File: config.mk
export PLATFORM = ihp-sg13g2
export DESIGN_NAME = calc_job_issuer
export DESIGN_NICKNAME = d
export VERILOG_FILES = /design/src/rtl/calc_pkg.sv /design/src/rtl/calc_wdog.sv /design/src/rtl/calc_job_issuer.sv
export SDC_FILE = /design/constraint.sdc
export NUM_CORES = 1
export LEC_CHECK = 0
export BUFFER_PORTS_ARGS = -buffer_cell sg13g2_buf_2
export CAP_MARGIN = 15
export CORE_MARGIN = 25
export CORE_UTILIZATION = 47
export CTS_CLUSTER_DIAMETER = 120
export CTS_CLUSTER_SIZE = 4
export DETAILED_ROUTE_END_ITERATION = 7
export GPL_ROUTABILITY_DRIVEN = 0
export GPL_TIMING_DRIVEN = 0
export PLACE_DENSITY = 0.75
export SLEW_MARGIN = 20
export SYNTH_ARGS = -nofsm -noshare
export SYNTH_HDL_FRONTEND = slang
export SYNTH_SLANG_ARGS = --single-unit
File: constraint.sdc
create_clock -name clk -period 0.9 [get_ports clk]
set_input_delay 0.09 -clock clk [delete_from_list [all_inputs] [get_ports clk]]
set_output_delay 0.09 -clock clk [all_outputs]
set_load 0.005 [all_outputs]
File: src/rtl/calc_pkg.sv
// ---------------------------------------------------------------
// calc_pkg : shared op/width/state definitions for the calculator
// Rev 1.0
// ---------------------------------------------------------------
`default_nettype none

package calc_pkg;

  localparam int RES_W = 3;
  localparam int OP_W  = 2;

  localparam logic [OP_W-1:0] OP_XOR = 2'd0;
  localparam logic [OP_W-1:0] OP_AND = 2'd1;
  localparam logic [OP_W-1:0] OP_SUB = 2'd2;
  localparam logic [OP_W-1:0] OP_ADD = 2'd3;

  typedef enum logic [1:0] {
    ST_IDLE  = 2'd0,
    ST_ISSUE = 2'd1,
    ST_WAIT  = 2'd2,
    ST_RESP  = 2'd3
  } issuer_state_e;

endpackage

`default_nettype wire

File: src/rtl/calc_wdog.sv
// ---------------------------------------------------------------
// calc_wdog : clearable up-counter, expired when count hits TIMEOUT-1
// Rev 1.0
// ---------------------------------------------------------------
`default_nettype none

module calc_wdog #(
  parameter int TIMEOUT = 16
) (
  input  logic clk,
  input  logic reset,
  input  logic clear,
  input  logic enable,
  output logic expired
);

  localparam int CW = $clog2(TIMEOUT);

  logic [CW-1:0] count;

  // Counter parks at the terminal value so it can never wrap back to zero.
  always_ff @(posedge clk or negedge reset) begin
    if (!reset) begin
      count <= '0;
    end else if (clear) begin
      count <= '0;
    end else if (enable && !expired) begin
      count <= count + CW'(1);
    end
  end

  assign expired = (count == CW'(TIMEOUT - 1));

endmodule

`default_nettype wire

File: src/rtl/calc_job_issuer.sv
// ---------------------------------------------------------------
// calc_job_issuer : accepts calculator jobs, drives the core, returns results
// Rev 1.0
// ---------------------------------------------------------------
`default_nettype none

module calc_job_issuer
  import calc_pkg::*;
#(
  parameter int TIMEOUT = 16,
  parameter int CNT_W   = 8
) (
  input  logic             clk,
  input  logic             reset,
  input  logic             cmd_valid,
  output logic             cmd_ready,
  input  logic [OP_W-1:0]  cmd_op,
  input  logic [RES_W-1:0] cmd_a,
  input  logic [RES_W-1:0] cmd_b,
  output logic             rsp_valid,
  input  logic             rsp_ready,
  output logic [RES_W-1:0] rsp_data,
  output logic [OP_W-1:0]  rsp_op,
  output logic             rsp_timeout,
  output logic             calc_go,
  output logic [OP_W-1:0]  calc_op,
  output logic [RES_W-1:0] calc_in1,
  output logic [RES_W-1:0] calc_in2,
  input  logic             calc_done,
  input  logic [RES_W-1:0] calc_out,
  output logic             busy,
  output logic [CNT_W-1:0] job_count
);

  issuer_state_e   state;
  logic [OP_W-1:0] job_op;
  logic            wd_clear;
  logic            wd_enable;
  logic            wd_expired;

  // Timer reads 0 in ISSUE and counts WAIT cycles from 1, so a silent core
  // yields rsp_valid exactly TIMEOUT cycles after the go pulse.
  assign wd_enable = (state == ST_ISSUE) || (state == ST_WAIT);
  assign wd_clear  = !wd_enable;

  calc_wdog #(
    .TIMEOUT (TIMEOUT)
  ) u_wdog (
    .clk     (clk),
    .reset   (reset),
    .clear   (wd_clear),
    .enable  (wd_enable),
    .expired (wd_expired)
  );

  assign busy = (state != ST_IDLE);

  always_ff @(posedge clk or negedge reset) begin
    if (!reset) begin
      state       <= ST_IDLE;
      cmd_ready   <= 1'b0;
      calc_go     <= 1'b0;
      calc_op     <= '0;
      calc_in1    <= '0;
      calc_in2    <= '0;
      job_op      <= '0;
      rsp_valid   <= 1'b0;
      rsp_data    <= '0;
      rsp_op      <= '0;
      rsp_timeout <= 1'b0;
      job_count   <= '0;
    end else begin
      case (state)
        ST_IDLE: begin
          cmd_ready <= 1'b1;
          if (cmd_valid && cmd_ready) begin
            state     <= ST_ISSUE;
            cmd_ready <= 1'b0;
            calc_go   <= 1'b1;
            calc_op   <= cmd_op;
            calc_in1  <= cmd_a;
            calc_in2  <= cmd_b;
            job_op    <= cmd_op;
          end
        end

        ST_ISSUE: begin
          calc_go <= 1'b0;
          state   <= ST_WAIT;
        end

        ST_WAIT: begin
          // Done takes priority over an expiring timer in the same cycle.
          if (calc_done || wd_expired) begin
            state       <= ST_RESP;
            rsp_valid   <= 1'b1;
            rsp_op      <= job_op;
            rsp_timeout <= !calc_done;
            rsp_data    <= calc_done ? calc_out : '0;
            calc_op     <= '0;
            calc_in1    <= '0;
            calc_in2    <= '0;
          end
        end

        ST_RESP: begin
          if (rsp_ready) begin
            state       <= ST_IDLE;
            cmd_ready   <= 1'b1;
            rsp_valid   <= 1'b0;
            rsp_data    <= '0;
            rsp_op      <= '0;
            rsp_timeout <= 1'b0;
            job_count   <= job_count + CNT_W'(1);
          end
        end

        default: begin
          state <= ST_IDLE;
        end
      endcase
    end
  end

endmodule

`default_nettype wire

==> results of run 1 <==
sequential cells by signal, summed over array words and instances (netlist names):
register      flops
calc_in1          3
rsp_op            2
calc_go           1
calc_op           2
u_wdog.count      4
state             2
rsp_data          3
cmd_ready         1
rsp_valid         1
rsp_timeout       1
job_op            2
calc_in2          3
job_count         8
worst reg2reg max path, delay by kind of cell, from the launching register on:
kind,cells,stage delay (ps)
compound gates,2,270
buf+inv,1,170
flops,1,190
simple gates,1,200
power by group through the flow:
stage / Sequential [uW] / Combinational [uW] / Clock [uW]
6_report: 3030 / 1650 / 739
5_1_grt: 3070 / 1820 / 819
2_1_floorplan: 3020 / 682 / 0
3_3_place_gp: 3030 / 1220 / 0
3_5_place_dp: 3060 / 1300 / 0
4_1_cts: 3020 / 1510 / 755
per-stage QoR:
stage	area (um^2)	setup TNS [ps]	worst slack, ps	util	power, uW
after CTS	3440	-30.8	-17.3	0.643	5290
after global routing	3550	-1070	-74.7	0.664	5710
after global placement	3020	-2930	-301	0.565	4250
after detailed placement	3080	-6140	-354	0.577	4360
after floorplan	2650	-723	-115	-	3700
final	3550	-357	-37.8	0.664	5410
cells in the mapped netlist (all sizes together) (2+ instances only):
cell,number
dfrbpq,33
inv,22
o21ai,16
nand3,14
nor2,8
a21oi,6
buf,6
nor2b,5
nand2,4
nor3,4
xnor2,4
xor2,4
a21o,3
a221oi,3
mux2,2
nand3b,2
nand4,2
nor4,2
worst paths after layout:
kind	startpoint	endpoint	slack, ps	cells past startpoint
worst min-delay path	cmd_a[1]	calc_in1[1]	40	3
max in group asynchronous	reset	job_count[2]	160	4
min in group asynchronous	reset	u_wdog.count[1]	180	2
worst max register to register	u_wdog.count[1]	calc_in2[0]	-40	4
worst max-delay path	u_wdog.count[1]	calc_in2[0]	-40	4
worst min register to register	job_count[7]	job_count[7]	280	1
what timing repair did:
item                                    in CTS  in global routing
endpoints found under the setup margin      29                 28
pin swaps                                    6                 13
setup buffers                               15                  9
gates resized for setup                     18                 16
area by class of cell:
class,count,area (um^2)
fill,267,1800
sequential,33,1630
multi-input combinational,84,918
timing repair buffer,73,651
clock buffer,9,131
inverter,22,122
buffer,5,54.4
clock inverter,7,38.1
kinds of logic (layout without fill, tap and decap cells):
kind of cell / after synthesis / after routing
compound gates: 29 / 29
xor+xnor: 8 / 8
buf+inv: 28 / 116
flops: 33 / 33
mux: 2 / 2
simple gates: 45 / 45
layer usage:
metal	vias to the layer above	wire, um	GRT usage
Metal5	-	0	0
Metal3	18	2620	0.0797
Metal1	684	-	-
Metal2	570	3000	0.124
Metal4	0	87	0
==> results.md, run 1 <==
* Clk slew on worst S/H paths at 40 ps
* Cts bufs inserted at 9
* Switching Share at 0.256
* Syn_nets at 161
* Final hold vios at 0
* Min-Delay Path Class: in -> reg
* CP bufs+invs at 1
* Post-route DRC at 0
* Xor/xnor cell area share of the yosys netlist at 0.0441
* Die Ht at 125 um
* CP Capture Type: flip-flop
* Critical path class: reg -> reg
* Cells after DPL at 195
* Per-cell routed wire length at 24.5 um
* Clk pwr share at 0.137
* # H-tree levels at 3
* Vias in the first global route at between 1,000 and 1,500
* Chip Width at 125 um
* Syn avg cell area at 18.2 um^2
* Sequential element share of the synthesized area at 0.614
* Post-synth top area share at 0.614
* Leading area contributor after synthesis: dfrbpq_1
* RSZ-0062 raised after global routing: yes
* Area grow syn2layout at 34.6%
* Max-Cap Viols at 0
* Max-fanout violation count at 0
* Via count at 1,272
* Internal at 4030 uW
* Synth cell types at 23
* Endpoints failing setup at 16
* Commonest non-fill, non-tap cell in the layout: buf_2
* Commonest cells after routing, fill and taps aside: 47 x buf_2, 28 x inv_1, 26 x buf_1, 24 x dfrbpq_1, 16 x o21ai_1
* Final Max Tran Viols at 0
* Max Clock Freq at 1.07 GHz
* Row cnt at 19
* WHS at 35.4 ps
* Antenna cells at 0
* Post-synthesis mux area share at 0.0138
* Failing checks: negative setup slack
* Critical path fanouts, max at 8
* Die footprint at 0.0156 mm^2
* Mapped cell area at 0.00263 mm^2
* Compound-gate portion of the synthesized area at 0.111
* Leading post-synthesis cells by cell area: dfrbpq_1 61%, o21ai_1 5.5%, nand3_1 4.8%
* Post-route worst setup slack at -37.8 ps
* Largest net degree at the start of global routing at 9
* Critical Path Source Type: flip-flop
* Top FF cell, synth: dfrbpq_1
* Layout cell share with drive strength beyond 1 at 0.352
* Worst vdd ir at around 12 mV
* # clock sinks at 33
* Total global routing overflow at 0
* Final Skew at ~2.9 ps
* Slowest-stage cell, CP: nand4_1
* Vias per cell at 5.46
* Gr usage total at 0.0497
* Initial antenna violation count at 0
* First-pass GRT wire length at around 8.5 mm
* Sw power at 1390 uW
* Slew @ Worst Pin at 266 ps
* Cell family with most CP delay: compound AO/OA/AOI/OAI gates
* Slew HR at 0.894
* Simple-gate share of the synthesized area at 0.156
* #FFs+latches synth at 33
* Dpl hpwl at between 4 and 5 mm
* Yosys warns at 1
* Starting density of the core at 0.493
* Port Buffers at 41
* Tap cells at 0
* CTS tree: done
* DRT iter0 DRCs at 64
* CP max stage delay at 200 ps
* Post-route ant nets at 0
* Worst-Skew Late Latency at 220 ps
* Core ar. at 0.00534 mm^2
* Main combinational cell family by area after synthesis: simple AND/OR/NAND/NOR gates
* Arr. time, crit path at around 1000 ps
* Post-CTS Hold Fix Bufs at 0
* Sequential share of power at 0.559
* CTS root buf: buf_4
* Power Density at 1530 mW/mm^2
* Router iterations before antenna repair at 4
* Synth Instances at around 150
* Critical-path cell list: nand4_1 -> a221oi_1 -> buf_4 -> o21ai_1
* Outcome: complete, but fails checks
* Final worst path period share at 1.04
* Min Tclk post-route at 938 ps
* Non-Filler Instances at about 230
* Logic pwr share at 0.304
* Pleak at 0.133 uW
* Final net count at 244
* Final wirelength at 5.70 mm
* IO Pins at 42
* Max Root-Sink Buffers at 2
* Critical Path RT at 1000 ps
Power figures use the tool's default switching activity.
==> run 2: changes to the inputs <==
Settings changed: CORE_UTILIZATION 47 to 56, PLACE_DENSITY 0.75 to 0.84, RECOVER_POWER set to 50.
Clock period 0.9 ns to 1.1 ns, I/O delays scaled along.
==> results.md, run 2 (same netlist as run 1, synthesis figures left out) <==
* Final net count at 231 (-5.3%)
* Endpoints failing setup at 0 (-16)
* Final Max Tran Viols at 0 (unchanged)
* Clk slew on worst S/H paths at 60 ps (+20 ps)
* Antenna cells at 0 (unchanged)
* Via count at 1,315 (+3.4%)
* Final worst path period share at 0.947 (-0.0953)
* FF-to-FF setup slack at 60 ps (+100 ps)
* Critical path fanouts, max at 8 (unchanged)
* Outcome: finished, final reports clean
* Final Skew at 8.30 ps (+5.37 ps)
* Chip Width at 119 um (-5.0%)
* CP most frequent cell: buf_1
* Commonest non-fill, non-tap cell in the layout: buf_1
* CP Capture Type: flip-flop
* Router iterations before antenna repair at 4 (unchanged)
* Area grow syn2layout at 24.9%
* Total power at 4060 uW (-25%)
* Worst R2R End: job_op[1]
* Tap cells at 0 (unchanged)
* CTS tree: done
* Layout cell share with drive strength beyond 1 at 0.191 (-0.161)
* Fillers at 189 (-29%)
* Worst vdd ir at 15.4 mV (+33%)
* WHS at 33.9 ps (-1.56 ps)
* Hold_sp: cmd_b[0]
* IO Pins at 42 (unchanged)
* Post-CTS Hold Fix Bufs at 0 (unchanged)
* Final wirelength at 5.65 mm (-0.89%)
* # clock sinks at 33 (unchanged)
* Core ar. at 0.00435 mm^2 (-19%)
* DRT iter0 DRCs at 72 (+13%)
* Total global routing overflow at 0 (unchanged)
* Multi-input gate area at 887 um^2 (-3.4%)
* Power Density at 1230 mW/mm^2 (-19%)
* Max-Cap Viols at 0 (unchanged)
* Per-cell routed wire length at 25.7 um (+5.0%)
* Worst-Skew Late Latency at 230 ps (about the same)
* Reg2Reg Depth at 7 (+3)
* CTS root buf: buf_2
* Gr usage total at 0.0570 (+0.00728)
* First-pass GRT wire length at 8.62 mm (+2.0%)
* Initial antenna violation count at 0 (unchanged)
* Metal4 wire len at 239 um (+170%)
* Crit path from: state[1]
* Pleak at 0.0836 uW (-37%)
* WHS Path Cells at 3 (unchanged)
* Vias in the first global route at 1,338 (+1.3%)
* Max Root-Sink Buffers at 2 (unchanged)
* Critical-path cell list: buf_1 -> buf_4 -> nor2_2 -> buf_1 -> buf_1 -> nand2_2 -> mux2_1
* Largest regs: job_count: 8 flops, u_wdog.count: 4 flops
* Reg2Reg Launch Point: state[1]
* Starting density of the core at 0.606 (+0.113)
* Largest net degree at the start of global routing at 9 (unchanged)
* Register Area at 0.00162 mm^2 (-1.0%)
* Critical path class: reg -> reg
* Die footprint at 0.0141 mm^2 (-9.8%)
* Critical Path Source Type: flip-flop
* # H-tree levels at 3 (unchanged)
* Max reg flops at 8 (unchanged)
* WHS Endpoint: calc_in2[0]
* Min Tclk post-route at 1040 ps (+104 ps)
* Commonest cells after routing, fill and taps aside: 37 x buf_1, 34 x buf_2, 33 x dfrbpq_1, 29 x inv_1, 16 x o21ai_1
* Cts bufs inserted at 9 (unchanged)
* Port Buffers at 41 (unchanged)
* Slew HR at 0.903 (+0.00912)
* Min-Delay Path Class: in -> reg
* Top Metal Used: Metal4
* WL Metal3 at 2.58 mm (-1.3%)
* CP max stage delay at 180 ps (-20 ps)
* Metal2 Wirelength at 2.83 mm (-5.7%)
* Row cnt at 17 (-2)
* Slew @ Worst Pin at 243 ps (-22.9 ps)
* Post-route ant nets at 0 (unchanged)
* Post-route DRC at 0 (unchanged)
* Final core utilization at 0.757 (+0.0929)
* Critical Path RT at 1220 ps (+220 ps)
* Slowest-stage cell, CP: dfrbpq_1
* Dpl hpwl at 4.25 mm (+1.9%)
* Vias per cell at 5.98 (+9.5%)
* Final hold vios at 0 (unchanged)
* Largest Register: job_count
* Arr. time, crit path at 1160 ps (+120 ps)
* Max-fanout violation count at 0 (unchanged)
* Max Clock Freq at 0.960 GHz (-9.9%)
* Die Ht at 119 um (-5.0%)
run 2: timing repair:
item                                    4_1_cts  5_1_grt
pin swaps                                     3        1
resized for setup                             4       10
endpoints found under the setup margin       19       17
setup buffers                                 5        5
run 2: through the flow:
step / instances / setup TNS [ps] / instance area, um^2 / worst slack, ps
3_5_place_dp: 195 / -1660 / 3070 / -180
4_1_cts: 215 / 0 / 3240 / 0.170
6_report: 220 / 0 / 3290 / 58.6
3_3_place_gp: 186 / -748 / 3010 / -105
2_1_floorplan: 145 / 0 / 2630 / 82.1
5_1_grt: 220 / -39.9 / 3290 / -22.1
run 2: area by class of cell:
| class | count | share of cell area |
|---|---|---|
| multi-input combinational | 84 | 0.270 |
| timing repair buffer | 60 | 0.153 |
| clock inverter | 7 | 0.0116 |
| sequential | 33 | 0.491 |
| buffer | 5 | 0.0138 |
| inverter | 22 | 0.0364 |
| clock buffer | 9 | 0.0248 |
run 2: worst max path at each step:
| stage | cells after the start | slack [ps] | endpoint |
|---|---|---|---|
| final | 7 | 60 | job_op[1] |
| after global routing | 6 | -20 | job_count[6] |
| after CTS | 6 | 0.2 | job_count[7] |
| after detailed placement | 3 | -180 | rsp_data[2] |
| after global placement | 3 | -110 | rsp_data[0] |
| after floorplan | 3 | 80 | rsp_data[0] |
run 2: per-layer routing:
| layer | track usage | up-vias |
|---|---|---|
| Metal5 | 0 | - |
| Metal4 | 0 | 0 |
| Metal3 | 0.0885 | 44 |
| Metal2 | 0.146 | 614 |
| Metal1 | - | 657 |
run 2: power by group:
group,switching [uW],internal [uW]
logic,606,523
registers,204,2260
clock network,282,180
run 2: critical path, delay by kind of cell, from the launching register on:
| family | cells | cell delay (ps) |
|---|---|---|
| AND/OR/NAND/NOR | 2 | 190 |
| flip-flops | 1 | 180 |
| multiplexers | 1 | 150 |
| buffers and inverters | 4 | 410 |
==> run 3: changes to the inputs <==
Settings changed: CTS_BUF_LIST set to sg13g2_buf_8.
==> results.md, run 3 (same netlist as run 1, synthesis figures left out) <==
* Clk slew on worst S/H paths at 30 ps (-30 ps)
* Commonest cells after routing, fill and taps aside: 34 x buf_1, 33 x dfrbpq_1, 29 x inv_1, 26 x buf_2, 16 x o21ai_1
* Max-Cap Viols at 0 (unchanged)
* Largest Register: job_count
* Critical path fanouts, max at 8 (unchanged)
* Critical Path Source Type: flip-flop
* Starting density of the core at 0.606 (unchanged)
* Worst-Skew Late Latency at 170 ps (-60 ps)
* Max Root-Sink Buffers at 2 (unchanged)
* Final worst path period share at 1.00 (+0.0571)
* WL Metal3 at 2.60 mm (+0.50%)
* CTS tree: done
* DRT iter0 DRCs at 121 (+68%)
* Vias in the first global route at 1,357 (+1.4%)
* Total global routing overflow at 0 (unchanged)
* Max reg flops at 8 (unchanged)
* Initial antenna violation count at 0 (unchanged)
* First-pass GRT wire length at 8.88 mm (+3.0%)
* Worst vdd ir at 14.7 mV (-4.3%)
* # clock sinks at 33 (unchanged)
* Gr usage total at 0.0597 (+0.00269)
* Critical path class: reg -> reg
* CTS root buf: buf_8
* Port Buffers at 41 (unchanged)
* Dpl hpwl at 4.25 mm (unchanged)
* Metal2 Wirelength at 3.05 mm (+7.9%)
* Final hold vios at 0 (unchanged)
* Non-Filler Instances at 217 (-1.4%)
* Via count at 1,337 (+1.7%)
* Failing checks: negative setup slack
* Final Max Tran Viols at 0 (unchanged)
* Total negative setup slack at -4.25 ps (-4.25 ps)
* Final wirelength at 5.94 mm (+5.1%)
* Slew HR at 0.905 (+0.00205)
* Core ar. at 0.00435 mm^2 (unchanged)
* Row cnt at 17 (unchanged)
* Antenna cells at 0 (unchanged)
* Largest regs: job_count: 8 flops, u_wdog.count: 4 flops
* Outcome: complete, but fails checks
* Post-CTS Hold Fix Bufs at 0 (unchanged)
* WHS at 108 ps (+74.4 ps)
* Router iterations before antenna repair at 6 (+2)
* Cells after DPL at 195 (unchanged)
* Post-route ant nets at 0 (unchanged)
* Pleak at 0.0830 uW (-0.79%)
* IO Pins at 42 (unchanged)
* Min Tclk post-route at 1100 ps (+62.8 ps)
* Tap cells at 0 (unchanged)
* Final net count at 228 (-1.3%)
* Commonest non-fill, non-tap cell in the layout: buf_1
* CP Capture Type: flip-flop
* Die Ht at 119 um (unchanged)
* Final Skew at 3.33 ps (-4.97 ps)
* Cts bufs inserted at 9 (unchanged)
* Critical Path RT at 1130 ps (-90 ps)
* Max-fanout violation count at 0 (unchanged)
* Power Density at 1350 mW/mm^2 (+9.3%)
* Metal4 wire len at 292 um (+22%)
* Layout cell share with drive strength beyond 1 at 0.189 (-0.00197)
* Slew @ Worst Pin at 238 ps (-5.14 ps)
* Endpoints failing setup at 1 (+1)
* Post-route worst setup slack at -4.25 ps (-62.8 ps)
* Arr. time, crit path at 1130 ps (-30 ps)
* Chip Width at 119 um (unchanged)
* Largest net degree at the start of global routing at 9 (unchanged)
* Per-cell routed wire length at 27.4 um (+6.5%)
* Area grow syn2layout at 28.4%
* Min-Delay Path Class: in -> reg
* Max Clock Freq at 0.906 GHz (-5.7%)
* Vias per cell at 6.16 (+3.1%)
* Die footprint at 0.0141 mm^2 (unchanged)
* Post-route DRC at 0 (unchanged)
* # H-tree levels at 3 (unchanged)
-- run 3: cell count changes in the layout (fill, tap and decap cells not counted) --
cell and change:
buf_8 +8, buf_1 -3, buf_2 -8, nand2_2 -1, nand2_1 +1
-- run 3: what timing repair did --
action                                  4_1_cts  5_1_grt
gates resized for setup                       3        9
cloned                                        0        0
pin swaps                                     3        1
setup buffers                                 5        1
endpoints found under the setup margin       20       17
-- run 3: through the flow --
step	setup slack (ps)	power [uW]	utilization	instance area, um^2
2_1_floorplan	82.1	3010	-	2630
3_3_place_gp	-105	3450	0.691	3010
3_5_place_dp	-180	3560	0.706	3070
4_1_cts	13.7	4570	0.775	3370
5_1_grt	-99.7	4820	0.778	3380
6_report	-4.25	4560	0.778	3380
-- run 3: critical path, stage by stage (launching register included) --
cell and delay [ps]:
dfrbpq_1 170, buf_1 90, buf_4 120, nand3_1 90, buf_2 150, nor4_2 180, xor2_1 170
-- run 3: area by class of cell --
| class | instances | area (um^2) |
|---|---|---|
| inverter | 22 | 120 |
| fill | 178 | 967 |
| multi-input combinational | 84 | 884 |
| timing repair buffer | 56 | 463 |
| clock buffer | 9 | 212 |
| buffer | 6 | 49.0 |
| clock inverter | 7 | 38.1 |
| sequential | 33 | 1620 |
-- run 3: metal layers --
metal | track usage | vias up | share of wire
Metal1 | - | 651 | -
Metal2 | 0.152 | 626 | 0.51
Metal3 | 0.0921 | 60 | 0.44
Metal4 | 0.00200 | 0 | 0.049
Metal5 | 0 | - | 0
-- run 3: path summary, 6_finish.rpt --
check	start	endpoint	slack, ps	depth (start not counted)
setup reg to reg	state[1]	job_count[6]	-4	6
hold / removal	cmd_b[0]	calc_in2[0]	110	3
min in group asynchronous	reset	u_wdog.count[1]	260	2
hold reg to reg	job_count[7]	job_count[7]	280	1
max in group asynchronous	reset	job_count[6]	270	4
setup / recovery	state[1]	job_count[6]	-4	6
-- run 3: power by group --
part	switching [uW]	internal, uW
Sequential	212	2280
Clock	347	618
Combinational	608	496
